[src/rtl/rat_int_ctrl.sv]
// rat_int_ctrl: port-mapped interrupt controller for the RAT MCU.
// Collects up to eight rising-edge sources, latches them as pending,
// masks them, and services the lowest pending index with a one-cycle
// INTERRUPT pulse, then waits for a software ACK and a short holdoff.
//
// Ports:
//   i_clk       MCU clock, all state changes on the rising edge
//   i_reset     synchronous, active-high reset
//   i_irq_in    interrupt source lines (NUM_SRC wide)
//   i_port_id   MCU port ID
//   i_out_port  MCU write data
//   i_io_strb   MCU write strobe
//   o_rd_data   combinational read data, 0 for foreign port IDs
//   o_interrupt one-cycle interrupt pulse to the MCU
//
// Optional feature: define INTC_ACK_TIMEOUT_EN to build the ACK
// timeout counter and the sticky timeout flag (vector bit 7).

module rat_int_ctrl #(
    parameter int unsigned NUM_SRC     = 8,
    parameter logic [7:0]  MASK_ID     = 8'h60,
    parameter logic [7:0]  STATUS_ID   = 8'h61,
    parameter logic [7:0]  VECTOR_ID   = 8'h62,
    parameter logic [7:0]  ACK_ID      = 8'h63,
    parameter int unsigned HOLDOFF_CYC = 4
`ifdef INTC_ACK_TIMEOUT_EN
    ,
    parameter int unsigned TIMEOUT_CYC = 255
`endif
) (
    input  logic               i_clk,
    input  logic               i_reset,
    input  logic [NUM_SRC-1:0] i_irq_in,
    input  logic [7:0]         i_port_id,
    input  logic [7:0]         i_out_port,
    input  logic               i_io_strb,
    output logic [7:0]         o_rd_data,
    output logic               o_interrupt
);

    // Internal source vectors are always 8 bits; bits at or above
    // NUM_SRC are held at zero by this mask.
    localparam logic [7:0] SRC_MSK = 8'((9'd1 << NUM_SRC) - 9'd1);

    typedef enum logic [1:0] {
        S_IDLE,
        S_FIRE,
        S_WAIT_ACK,
        S_HOLDOFF
    } state_t;

    state_t     r_state;
    state_t     w_next;

    logic [7:0] r_prev;
    logic [7:0] r_pending;
    logic [7:0] r_mask;
    logic [7:0] r_hold_cnt;
    logic [2:0] r_vec;

    logic [7:0] w_irq;
    logic [7:0] w_rise;
    logic [7:0] w_elig;
    logic [7:0] w_vec_oh;
    logic [7:0] w_stat_clr;
    logic [7:0] w_clr;
    logic [2:0] w_win;
    logic       w_wr_mask;
    logic       w_wr_status;
    logic       w_wr_ack;
    logic       w_ack_ok;
    logic       w_active;
    logic       w_timeout;
    logic       w_to_flag;

    assign w_irq       = 8'(i_irq_in);
    assign w_rise      = w_irq & ~r_prev;
    assign w_elig      = r_pending & r_mask;
    assign w_vec_oh    = 8'h01 << r_vec;

    assign w_wr_mask   = i_io_strb && (i_port_id == MASK_ID);
    assign w_wr_status = i_io_strb && (i_port_id == STATUS_ID);
    assign w_wr_ack    = i_io_strb && (i_port_id == ACK_ID);

    // The source being serviced is protected from status-register clears;
    // only its ACK retires it.
    assign w_stat_clr  = w_wr_status
                       ? (i_out_port & ~(w_active ? w_vec_oh : 8'h00))
                       : 8'h00;
    assign w_clr       = w_stat_clr | (w_ack_ok ? w_vec_oh : 8'h00);

    // Lowest set index wins: scan downward so the last hit is the lowest.
    always_comb begin
        w_win = 3'd0;
        for (int i = 7; i >= 0; i--) begin
            if (w_elig[i]) w_win = 3'(i);
        end
    end

    always_comb begin
        w_next      = r_state;
        w_ack_ok    = 1'b0;
        w_active    = 1'b0;
        o_interrupt = 1'b0;
        unique case (r_state)
            S_IDLE: begin
                if (|w_elig) w_next = S_FIRE;
            end
            S_FIRE: begin
                w_active    = 1'b1;
                o_interrupt = ~i_reset;
                w_next      = S_WAIT_ACK;
            end
            S_WAIT_ACK: begin
                w_active = 1'b1;
                if (w_wr_ack) begin
                    w_ack_ok = 1'b1;
                    w_next   = S_HOLDOFF;
                end else if (w_timeout) begin
                    w_next = S_HOLDOFF;
                end
            end
            S_HOLDOFF: begin
                if (r_hold_cnt == 8'd0) w_next = S_IDLE;
            end
            default: w_next = S_IDLE;
        endcase
    end

    always_ff @(posedge i_clk) begin
        if (i_reset) r_state <= S_IDLE;
        else         r_state <= w_next;
    end

    always_ff @(posedge i_clk) begin
        // prev tracks the lines even in reset so a line already high
        // does not look like a fresh edge afterwards.
        r_prev <= w_irq;
        if (i_reset) begin
            r_pending  <= 8'h00;
            r_mask     <= 8'h00;
            r_vec      <= 3'd0;
            r_hold_cnt <= 8'd0;
        end else begin
            // Set wins over a same-edge clear.
            r_pending <= (r_pending & ~w_clr) | w_rise;
            if (w_wr_mask) r_mask <= i_out_port & SRC_MSK;
            if (r_state == S_IDLE && (|w_elig)) r_vec <= w_win;
            if (r_state == S_WAIT_ACK && w_next == S_HOLDOFF)
                r_hold_cnt <= 8'(HOLDOFF_CYC - 1);
            else if (r_state == S_HOLDOFF && r_hold_cnt != 8'd0)
                r_hold_cnt <= r_hold_cnt - 8'd1;
        end
    end

`ifdef INTC_ACK_TIMEOUT_EN
    logic [7:0] r_to_cnt;
    logic       r_to_flag;

    assign w_timeout = (r_to_cnt == 8'(TIMEOUT_CYC - 1));
    assign w_to_flag = r_to_flag;

    always_ff @(posedge i_clk) begin
        if (i_reset) begin
            r_to_cnt  <= 8'd0;
            r_to_flag <= 1'b0;
        end else begin
            if (r_state == S_FIRE)
                r_to_cnt <= 8'd0;
            else if (r_state == S_WAIT_ACK)
                r_to_cnt <= r_to_cnt + 8'd1;
            // A timeout leaves pending[vec] set so the source is retried.
            if (w_ack_ok)
                r_to_flag <= 1'b0;
            else if (r_state == S_WAIT_ACK && w_timeout)
                r_to_flag <= 1'b1;
        end
    end
`else
    assign w_timeout = 1'b0;
    assign w_to_flag = 1'b0;
`endif

    always_comb begin
        o_rd_data = 8'h00;
        case (i_port_id)
            MASK_ID:   o_rd_data = r_mask;
            STATUS_ID: o_rd_data = r_pending;
            VECTOR_ID: o_rd_data = {w_to_flag, w_active, 3'b000, r_vec};
            default:   o_rd_data = 8'h00;
        endcase
    end

endmodule

[config.mk]
export PLATFORM = asap7
export DESIGN_NAME = rat_int_ctrl
export DESIGN_NICKNAME = d
export VERILOG_FILES = /design/src/rtl/rat_int_ctrl.sv
export SDC_FILE = /design/constraint.sdc
export NUM_CORES = 1
export LEC_CHECK = 0
export BUFFER_PORTS_ARGS = -buffer_cell BUFx2_ASAP7_75t_R
export CORE_AREA = 2 2 10.7 10.9
export CORNER = TC
export DETAILED_ROUTE_END_ITERATION = 10
export DIE_AREA = 0 0 12.7 12.9
export PLACE_DENSITY_LB_ADDON = 0.25
export SYNTH_ARGS = -nofsm -noshare
export SYNTH_HDL_FRONTEND = slang
export SYNTH_SLANG_ARGS = --single-unit
[constraint.sdc]
# times in ps, capacitances in fF
create_clock -name i_clk -period 350 [get_ports i_clk]
set_input_delay 70 -clock i_clk [delete_from_list [all_inputs] [get_ports i_clk]]
set_output_delay 70 -clock i_clk [all_outputs]
set_load 3 [all_outputs]
## After elaboration in Yosys (flattened, before gate mapping)

Cells that the tools add are included.
Widths: inputs -> output; s select.

| word-level totals | value |
|---|---|
| bits in registers | 37 |
| input bits | 27 |
| logic and storage cells | 62 |

| operators by class | value |
|---|---|
| bitwise operators | 10 |
| add/subtract/negate cells | 1 |
| equal/unequal tests | 8 |
| reduce and logical (&&, ||, !) cells | 13 |
| muxes and demuxes | 22 |
| shift operators | 1 |

Operators by type and width:

| kind | number |
|---|---|
| $and 8x8->8 | 4 |
| $eq 8x7->1 const B | 4 |
| $mux 3 | 8 |
| $mux 8 | 3 |
| $not 8->8 | 3 |
| $pmux 8 s3 | 1 |
| $or 8x8->8 | 2 |
| $mux 2 | 5 |
| $logic_not 8->1 | 1 |
| $pmux 2 s4 | 1 |
| $reduce_bool 8->1 | 1 |
| $reduce_or 8->1 | 1 |
| $shl 1x3->8 const A | 1 |
| $sub 8x1->8 const B | 1 |
| $eq 2x2->1 const B | 3 |
| $logic_and 1x1->1 | 6 |
| $mux 1 | 4 |
| $reduce_or 2->1 | 2 |
| $eq 2x1->1 const B | 1 |
| $logic_not 2->1 | 1 |
| $reduce_bool 2->1 | 1 |
| $not 1->1 | 1 |

## Longest topological paths before layout

Gate-level depths: netlist (run 1).

| depth | value |
|---|---|
| depth in word-level cells | 11 |
| mapped depth | 6 |

## Least setup slack after synthesis (run 1)

No wires, ideal clock.

| timing | value |
|---|---|
| path kind | in2reg |
| from | in i_port_id[3] |
| to | reg r_mask[6] |
| path buffers | 2 |
| arrival | 255.3 ps |
| library setup time | 20.1 ps |
| stages on the path | 6 |
| slack | 74.6 ps |
| required time | 329.9 ps |
| path through | OR4x1 > OR5x1 > BUFx3 > BUFx3 > NAND2x1 > OA211x2 |

| between the ends | value |
|---|---|
| cells in the longest elaborated chain, start to end | 2 |

RTL lines:

| item | line | text |
|---|---|---|
| from (decl) | 34 | `input logic [7:0] i_port_id,` |
| $eq 8x7->1 | 81 | `assign w_wr_mask = i_io_strb && (i_port_id == MASK_ID);` |
| $logic_and 1x1->1 | 81 |  |
| to (signal assigned) | 147 | `if (w_wr_mask) r_mask <= i_out_port & SRC_MSK;` |
| to (decl) | 57 | `logic [7:0] r_mask;` |

Every way passes these cells.
A chain may end at the register's enable or synchronous reset.

## Final worst setup path (run 1)

| timing | value |
|---|---|
| from | reg r_state[0] |
| to | out o_rd_data[6] |

| between the ends | value |
|---|---|
| cells in the longest elaborated chain, start to end | 4 |
| elaborated cells on any way between the ends | 5 |
| those cells by class | 2 x eq/ne; 2 x mux; 1 x reduce/logical |

RTL lines:

| item | line | text |
|---|---|---|
| from (decl) | 52 | `state_t r_state;` |
| from (signal assigned) | 132 | `else r_state <= w_next;` |
| $eq 2x2->1 or $eq 2x1->1 (tied branches) | 105 | `unique case (r_state)` |
| $reduce_or 2->1 (no source line) (*) | n/a |  |
| $mux 1 (*) | 105 |  |
| $pmux 8 s3 (*) | 186 | `case (i_port_id)` |
| to (decl) | 37 | `output logic [7:0] o_rd_data,` |

Mark *: on every way between the ends. The rest lies on a longest branch, timed or not.

==> run_results.csv, run 1 <==
group,metric,value,unit
power,p_leak,0.03264,uW
sta,max_freq,3089,MHz
drt,wl_per_cell,1.917,um
logic_synthesis,avgSynthCellArea,0.1285,um2
floorplan,die_area,163.8,um2
drt,viasPerCell,6.885,
critical_path,crit_chain,"XOR2x2 -> AOI21x1 -> OAI22x1 -> AND2x2 -> BUFx2",
global_route,grt_max_degree,21,
cells_and_area,synthToLayoutAreaGrowth,16.22,%
job,drv_cap,0,
global_route,grtUsageTotal,4.827,%
global_route,grt_pass1_wl,1045,um
critical_path,worstPathRequired,280,ps
logic_synthesis,syn_inst,235,
sta,fin_worst_skew,5.541,ps
floorplan,initial_core_util,40.45,%
cells_and_area,fillers,401,
clocking,clk_path_buf_depth,2,
logic_synthesis,synth_area_leaders,"DFFHQNx1, OA211x2, NAND2x1",
sta,slew_violations,0,
drt,drtPass1Iterations,3,
placed_design,gp_congestion,0.5211,
clocking,cts_htree_levels,2,
clocking,cts_tree,"built",
clocking,numCtsBuffers,5,
placed_design,portBuffers,35,
sta,holdWs,10.85,ps
logic_synthesis,yosys_most_used_dff,"DFFHQNx1",
logic_synthesis,yosys-top-cells-count,"DFFHQNx1, INVx1, NAND2x1",
drt,via_count,2327,
drt,wl,648,um
cells_and_area,fin_area,35.09,um2
critical_path,slowest_delay,75,ps
logic_synthesis,synth_area,30.20,um2
critical_path,cp_num_buf_inv,1,
critical_path,crit_slowest_cell,"DFFHQNx1",
sta,tightestPinTransition,83.76,ps
cells_and_area,drive_gt1_share,40.51,%
logic_synthesis,syn_nets,262,
critical_path,crit_family,"flip-flops",
placed_design,place_area,33.91,um2
floorplan,io_pins,36,
cells_and_area,fin_nets,300,
clocking,cts_root_buffer,"BUFx2",
floorplan,rows,32,
floorplan,design.core.area,74.65,um2
floorplan,die_width,12.70,um
critical_path,worstPathArrival,254,ps
logic_synthesis,synth_top_cell_by_area,"DFFHQNx1",
sta,fin_tns_setup,0,ps
global_route,overflow,0,
critical_path,worstPathMaxFanout,5,
logic_synthesis,async_reset_ff_share,0,%
clocking,clock_latency,55,ps
drt,drcViolationCount,0,
logic_synthesis,ys_seq_area_share,35.73,%
hold_path,hp-class,"in2reg",
clocking,clkSinkCount,37,
logic_synthesis,ys_seq_elements,37,
global_route,grt_pass1_vias,2178,
sta,fin_crit_sh,92.50,%
critical_path,path_class,"reg2out",
cells_and_area,antenna_cells,0,
logic_synthesis,yosysWarningCount,1,
critical_path,start_kind,"register",
logic_synthesis,synth.most_common_cell,"DFFHQNx1",
placed_design,hpwl,496.1,um
sta,rsz0062_at_grt,"no",
logic_synthesis,synth_top_area_share,35.73,%
clocking,clkSlewWorstSetupHoldPaths,39,ps
power,powerDensity,6991,mW/mm2
sta,fin_crit,323.7,ps
floorplan,die_height,12.90,um
sta,slew_headroom,73.83,%
sta,timing_hold_violations_final,0,
outcome,status,"finished, final reports clean",
drt,drt-initial-drc-count,60,
cells_and_area,final_util,47.01,%
drt,ant_nets,0,
logic_synthesis,synthDistinctLibCells,30,
critical_path,crit_path_end_kind,"output port",
sta,setup_violations,0,
power,worst_ir_drop_vdd,0.002511,V
## metrics by stage
| stage | setup slack, ps | std cells | total power [uW] |
|---|---|---|---|
| after floorplan | 74.61 | 235 | 149.8 |
| after global placement | 42.28 | 328 | 157.6 |
| after detailed placement | 40.85 | 328 | 157.6 |
| after CTS | 5.612 | 336 | 246.4 |
| after global routing | 16.76 | 338 | 251.4 |
| final | 26.26 | 338 | 245.4 |
## power breakdown
group,switching (uW),leakage [uW],internal (uW)
Sequential,4.27,0.00830,127
Combinational,10.7,0.0231,10.3
Clock,44.0,0.00127,49.2
Total,59.0,0.0326,186
## metal layers
layer | share of wire, % | track usage (%) | up-vias | wire length, um
M1 | - | - | 932 | -
M6 | 0 | 0 | 0 | 0
M7 | 0 | 0 | - | 0
M4 | 7.7 | 1.985 | 31 | 50
M5 | 5.6 | 1.742 | 0 | 36
M3 | 47 | 9.530 | 116 | 307
M2 | 39 | 10.24 | 1248 | 253
## kinds of logic after synthesis
kind of cell	count (synthesis)	synth area share, %
compound gates	60	24.05
xor+xnor	4	2.125
simple gates	96	29.84
flops	37	35.73
buf+inv	38	8.257
## cell usage in the layout, fill, tap and decap left out, types with 6 or more instances in the layout
cell	instances
BUFx2	40
DFFHQNx1	36
INVx1	23
NAND2x1	19
NOR2x1	18
AND2x2	16
OA211x2	15
OR4x1	13
AND4x1	11
BUFx3	10
AOI21x1	8
OA21x2	8
OR5x1	8
OAI22x1	6
## registers in the layout, summed over array words and instances (netlist names)
| name | cells |
|---|---|
| r_hold_cnt | 8 |
| r_prev | 8 |
| r_mask | 8 |
| r_vec | 3 |
| r_state | 2 |
| r_pending | 8 |
## area by class of cell
| class | instances | area (um2) | share of cell area [%] |
|---|---|---|---|
| multi-input combinational | 160 | 16.91 | 48.19 |
| sequential | 37 | 10.80 | 30.79 |
| timing repair buffer | 45 | 3.426 | 9.763 |
| tap | 64 | 1.866 | 5.318 |
| inverter | 24 | 1.094 | 3.116 |
| clock buffer | 7 | 0.9185 | 2.617 |
| clock inverter | 1 | 0.07290 | 0.2077 |
## what timing repair did
| action | CTS | global route |
|---|---|---|
| gates resized for setup | 0 | 1 |
| setup endpoints to repair | 0 | 1 |
| hold buffers | 0 | 0 |
| endpoints found under the hold margin | 0 | 0 |
| setup buffers | 0 | 2 |
## final timing paths
| kind | cells after the start | end | slack [ps] | start |
|---|---|---|---|---|
| min | 1 | r_prev[6]$_DFF_P_ | 11 | i_irq_in[6] |
| max reg2reg | 4 | r_pending[5]$_SDFF_PP0_ | 89 | r_state[0]$_SDFF_PP0_ |
| max | 5 | o_rd_data[6] | 26 | r_state[0]$_SDFF_PP0_ |
| min reg2reg | 1 | r_pending[4]$_SDFF_PP0_ | 52 | r_prev[4]$_DFF_P_ |
Note: power is estimated with default switching activity, not from simulation.
==> run 2, diff against run 1 <==
ABC_AREA = 1   (was default)
CORE_AREA = 2 2 11.2 11.4   (was 2 2 10.7 10.9)
DIE_AREA = 0 0 13.2 13.4   (was 0 0 12.7 12.9)
==> run 2 against run 1 <==
Compared with the run above: clock power is 31% lower; first-iteration DRC count is 47% lower; die area is 8.0% higher; register-to-register slack better by 9.8 ps; total power is 12% lower; sequential power hardly changed; critical endpoint unchanged; synthesized area is 12% higher; cell area is 9.8% higher.
==> run_results.csv, run 2 <==
group,metric,value,unit
logic_synthesis,synth_top_cell_by_area,"DFFHQNx1",
critical_path,worst_r2r_path_depth,7,
floorplan,rows,34,
drt,drt-initial-drc-count,32,
sta,fin_worst_skew,5.332,ps
power,swShare,26.91,%
logic_synthesis,yosys-top-cells-count,"AOI21x1, NAND2x1, INVx1",
sta,slew_headroom,67.74,%
critical_path,cp.depth,4,
critical_path,worstPathArrival,257,ps
logic_synthesis,synthDistinctLibCells,29,
placed_design,gp_congestion,0.5436,
sta,fin_crit,327.4,ps
logic_synthesis,ys_seq_area_share,31.81,%
power,worst_ir_drop_vdd,0.001454,V
logic_synthesis,syn_nets,299,
clocking,post-cts-setup-buffers,0,
cells_and_area,layout_common_cells,"NAND2x1, AOI21x1, BUFx2",
sta,slew_violations,0,
hold_path,hp-class,"in2reg",
placed_design,placedCellCount,371,
clocking,clk_path_buf_depth,2,
global_route,grt_pass1_wl,1067,um
placed_design,portBuffers,35,
power,p_sw,58.08,uW
global_route,grt_max_degree,21,
clocking,post_cts_resized,0,
logic_synthesis,async_reset_ff_share,0,%
logic_synthesis,syn_inst,272,
cells_and_area,fin_area,38.55,um2
sta,rsz0062_at_grt,"no",
drt,via_count,2292,
sta,max_freq,3055,MHz
cells_and_area,final_util,46.01,%
power,intPower,157.7,uW
clocking,clock_latency,54,ps
clocking,cts_hold_buf,0,
logic_synthesis,yosys_most_used_dff,"DFFHQNx1",
clocking,numCtsBuffers,5,
clocking,clkSlewWorstSetupHoldPaths,37,ps
drt,drtPass1Iterations,3,
cells_and_area,antenna_cells,0,
global_route,grtUsageTotal,4.593,%
critical_path,reg2reg_from,"r_state[0]$_SDFF_PP0_",
power,p_leak,0.03322,uW
global_route,overflow,0,
logic_synthesis,ys_seq_elements,37,
clocking,clkSinkCount,37,
power,combPwrFrac,10.7,%
logic_synthesis,synth_area_leaders,"DFFHQNx1, AOI21x1, NAND2x1",
placed_design,place_area,38.00,um2
job,drv_cap,0,
power,powerDensity,5599,mW/mm2
drt,wl,634,um
clocking,cts_htree_levels,2,
critical_path,start_kind,"register",
critical_path,crit_chain,"XOR2x2 -> AOI22x1 -> NAND2x1 -> BUFx2",
power,clock_power_share,29.6,%
clocking,cts_root_buffer,"BUFx2",
clocking,cts_tree,"built",
sta,tightestPinTransition,103.2,ps
global_route,grt_pass1_vias,2245,
placed_design,hpwl,513,um
cells_and_area,drive_gt1_share,22.58,%
sta,fin_crit_sh,93.54,%
sta,timing_hold_violations_final,0,
critical_path,cp_num_buf_inv,1,
critical_path,crit_slowest_cell,"DFFHQNx1",
floorplan,design.core.area,83.78,um2
cells_and_area,fin_nets,337,
critical_path,worstPathRequired,280,ps
floorplan,die_height,13.40,um
floorplan,die_width,13.20,um
outcome,status,"finished, final reports clean",
drt,drcViolationCount,0,
floorplan,io_pins,36,
cells_and_area,fin_cells,378,
critical_path,slowest_delay,77,ps
drt,wl_per_cell,1.677,um
sta,fin_tns_setup,0,ps
critical_path,path_class,"reg2out",
sta,setup_violations,0,
power,seq_power_share,59.7,%
critical_path,crit_path_end_kind,"output port",
critical_path,crit_start,"r_state[1]$_SDFF_PP0_",
logic_synthesis,synth_top_area_share,31.81,%
floorplan,die_area,176.9,um2
critical_path,worstPathMaxFanout,10,
hold_path,hp-start,"i_irq_in[0]",
floorplan,initial_core_util,40.48,%
drt,viasPerCell,6.063,
logic_synthesis,avgSynthCellArea,0.1247,um2
critical_path,crit_family,"flip-flops",
logic_synthesis,synth_area,33.91,um2
cells_and_area,synthToLayoutAreaGrowth,13.67,%
drt,ant_nets,0,
logic_synthesis,yosysWarningCount,1,
hold_path,whs_path_depth,1,
-- run 2: changes by cell type after synthesis, moves of 6 or more --
cell / before / now
AND2x2: 16 / 7
OA21x2: 8 / 2
OA211x2: 15 / 0
AND3x1: 5 / 11
OR5x1: 8 / 0
OR4x1: 13 / 0
AND4x1: 11 / 0
OAI21x1: 3 / 11
INVx1: 23 / 39
NAND2x1: 19 / 44
NAND3x1: 0 / 13
AOI21x1: 8 / 44
-- run 2: power by group through the flow --
stage	logic, uW	registers [uW]	clock network [uW]
global route	24.6	129	69.2
CTS	23.5	129	65.1
floorplan	15.2	134	0
detailed placement	23.4	134	0
finish	23.1	129	63.9
global placement	23.2	134	0
-- run 2: path summary, 6_finish.rpt --
path	to	slack, ps
max	o_rd_data[6]	23
min	r_prev[0]$_DFF_P_	14
max reg2reg	r_hold_cnt[3]$_SDFFE_PP0P_	98
min reg2reg	r_pending[4]$_SDFF_PP0_	52
-- run 2: logic make-up after synthesis --
logic type                after synthesis  synth area share (%)
and+or+nand+nor                       106                 32.42
AOI/OAI and AO/OA                      76                 26.14
buffers and inverters                  49                 7.739
DFF                                    37                 31.81
xor gates and xnor gates                4                 1.892
-- run 2: through the flow --
step / total power (uW) / hold WS (ps) / worst slack, ps
2_1_floorplan: 149.1 / 56.21 / 66.08
3_3_place_gp: 157.5 / 56.65 / 27.80
3_5_place_dp: 157.7 / 57.65 / 25.42
4_1_cts: 217.4 / 13.51 / 21.02
5_1_grt: 222.7 / 9.257 / 10.42
6_report: 215.8 / 13.64 / 22.62
-- run 2: area by class of cell --
type	count	area, um2
Sequential cell	37	10.79
Clock buffer	7	0.5540
Tap cell	68	1.983
Timing Repair Buffer	39	2.901
Fill cell	437	45.23
Multi-Input combinational cell	186	20.50
Inverter	41	1.823
-- run 2: metal layers --
layer  routed length, um  up-vias  global-route usage (%)
M6                     0        0                       0
M1                     -      955                       -
M3                   283       89                   8.233
M5                    28        0                   1.651
M2                   275     1229                   10.56
M7                     0        -                       0
M4                    47       19                   2.007
==> run 3, diff against run 2 <==
CORE_AREA = 2 2 13.8 14   (was 2 2 11.2 11.4)
DIE_AREA = 0 0 15.8 16   (was 0 0 13.2 13.4)
==> run 3 against run 2 <==
Compared with the run above: via count fell by 0.26%; cell area rose by 4.3%; clock power rose by 92%; critical endpoint unchanged.
==> run_results.csv, run 3 (synthesis results as in run 2) <==
group,metric,value,unit
job,drv_cap,0,
critical_path,path_class,"reg2out",
drt,drt-initial-drc-count,32,
critical_path,crit_slowest_cell,"DFFHQNx1",
power,intPower,213.5,uW
floorplan,design.core.area,136.0,um2
drt,route.m4.wl,64,um
drt,via_count,2286,
power,total_power,275.8,uW
critical_path,worstPathRequired,280,ps
outcome,status,"finished, final reports clean",
clocking,clkSinkCount,37,
cells_and_area,layout_common_cells,"NAND2x1, AOI21x1, INVx1",
global_route,grt_max_degree,21,
clocking,cts_tree,"built",
clocking,clkSlewWorstSetupHoldPaths,26,ps
power,swShare,22.60,%
sta,slew_violations,0,
drt,drtPass1Iterations,3,
sta,tightestPinTransition,100.9,ps
floorplan,die_area,252.8,um2
critical_path,worstPathArrival,263,ps
floorplan,die_height,16,um
global_route,grt_pass1_vias,2198,
power,p_sw,62.33,uW
cells_and_area,multiInputGateArea,20.50,um2
cells_and_area,final-seq-area,10.79,um2
power,seq_power_share,46.8,%
clocking,cts_root_buffer,"BUFx4",
cells_and_area,synthToLayoutAreaGrowth,18.53,%
clocking,numCtsBuffers,5,
power,powerDensity,6862,mW/mm2
critical_path,worst_r2r_path_depth,7,
sta,max_freq,3006,MHz
drt,viasPerCell,5.715,
drt,wl_per_cell,1.750,um
critical_path,crit_chain,"XOR2x2 -> AOI22x1 -> NAND2x1 -> BUFx2",
critical_path,crit_path_end_kind,"output port",
floorplan,rows,43,
power,combPwrFrac,8.5,%
critical_path,worstPathMaxFanout,10,
clocking,clk_path_buf_depth,2,
power,p_leak,0.03540,uW
drt,wl,700,um
floorplan,die_width,15.80,um
critical_path,slowest_delay,74,ps
placed_design,hpwl,556.6,um
global_route,grtUsageTotal,3.465,%
placed_design,gp_congestion,0.5349,
sta,timing_hold_violations_final,0,
cells_and_area,fin_nets,340,
sta,slew_headroom,68.48,%
clocking,post-cts-setup-buffers,0,
drt,drcViolationCount,0,
hold_path,whs_path_depth,1,
clocking,cts_htree_levels,2,
critical_path,start_kind,"register",
power,worst_ir_drop_vdd,0.002265,V
sta,fin_worst_skew,3.804,ps
sta,fin_crit_sh,95.04,%
floorplan,io_pins,36,
floorplan,initial_core_util,24.93,%
sta,rsz0062_at_grt,"no",
cells_and_area,final_util,29.55,%
drt,wl_m3,288,um
global_route,overflow,0,
sta,fin_tns_setup,0,ps
placed_design,portBuffers,35,
sta,fin_crit,332.7,ps
cells_and_area,antenna_cells,0,
cells_and_area,fillers,659,
global_route,grt_pass1_wl,1109,um
sta,setup_violations,0,
drt,ant_nets,0,
power,clock_power_share,44.7,%
drt,drt-m2-wl,316,um
cells_and_area,drive_gt1_share,23.57,%
clocking,cts_hold_buf,0,
clocking,clock_latency,57,ps
clocking,post_cts_resized,0,
hold_path,hp-class,"in2reg",
==> run 3: cell types whose count changed in the layout (fill, tap and decap cells not counted), sizes merged <==
cell,delta
BUF,+4
==> run 3: stage by stage <==
stage | instance area [um2] | setup WS, ps | std cells | hold WS (ps)
3_3_place_gp | 38.84 | 29.43 | 392 | 56.87
3_5_place_dp | 38.84 | 29.32 | 392 | 57.18
4_1_cts | 40.20 | 15.65 | 400 | 13.44
5_1_grt | 40.20 | 6.685 | 400 | 11.99
6_report | 40.20 | 17.34 | 400 | 14.65
2_1_floorplan | 33.91 | 66.08 | 272 | 56.21
==> run 3: metal layers <==
| metal | up-vias | GRT usage, % | share of wire [%] |
|---|---|---|---|
| M6 | 0 | 0 | 0 |
| M2 | 1223 | 8.166 | 45 |
| M4 | 19 | 1.755 | 9.1 |
| M3 | 82 | 5.913 | 41 |
| M5 | 0 | 1.245 | 4.4 |
| M1 | 962 | - | - |
| M7 | - | 0 | 0 |
==> run 3: power by group through the flow <==
stage	logic, uW	clock network, uW	registers [uW]
detailed placement	23.6	0	134
CTS	23.7	125	129
finish	23.3	123	129
global placement	23.5	0	134
floorplan	15.2	0	134
global route	24.9	129	129
==> run 3: area by class of cell <==
type / count / share of cell area, %
Multi-Input combinational cell: 186 / 51.00
Sequential cell: 37 / 26.84
Timing Repair Buffer: 42 / 8.016
Tap cell: 86 / 6.239
Inverter: 41 / 4.534
Clock buffer: 8 / 3.373
==> run 3: final timing paths <==
check                        startpoint                         end  slack (ps)
setup reg to reg  r_state[0]$_SDFF_PP0_  r_hold_cnt[7]$_SDFFE_PP0P_         105
setup / recovery  r_state[1]$_SDFF_PP0_                o_rd_data[6]          17
hold reg to reg       r_prev[5]$_DFF_P_     r_pending[5]$_SDFF_PP0_          57
hold / removal              i_irq_in[0]           r_prev[0]$_DFF_P_          15
==> run 3: critical path, delay by kind of cell, from the launching register on <==
| family | cells | cell delay (ps) |
|---|---|---|
| flip-flops | 1 | 74 |
| XOR/XNOR | 1 | 68 |
| buffers and inverters | 1 | 25 |
| AO/OA/AOI/OAI | 1 | 21 |
| AND/OR/NAND/NOR | 1 | 15 |
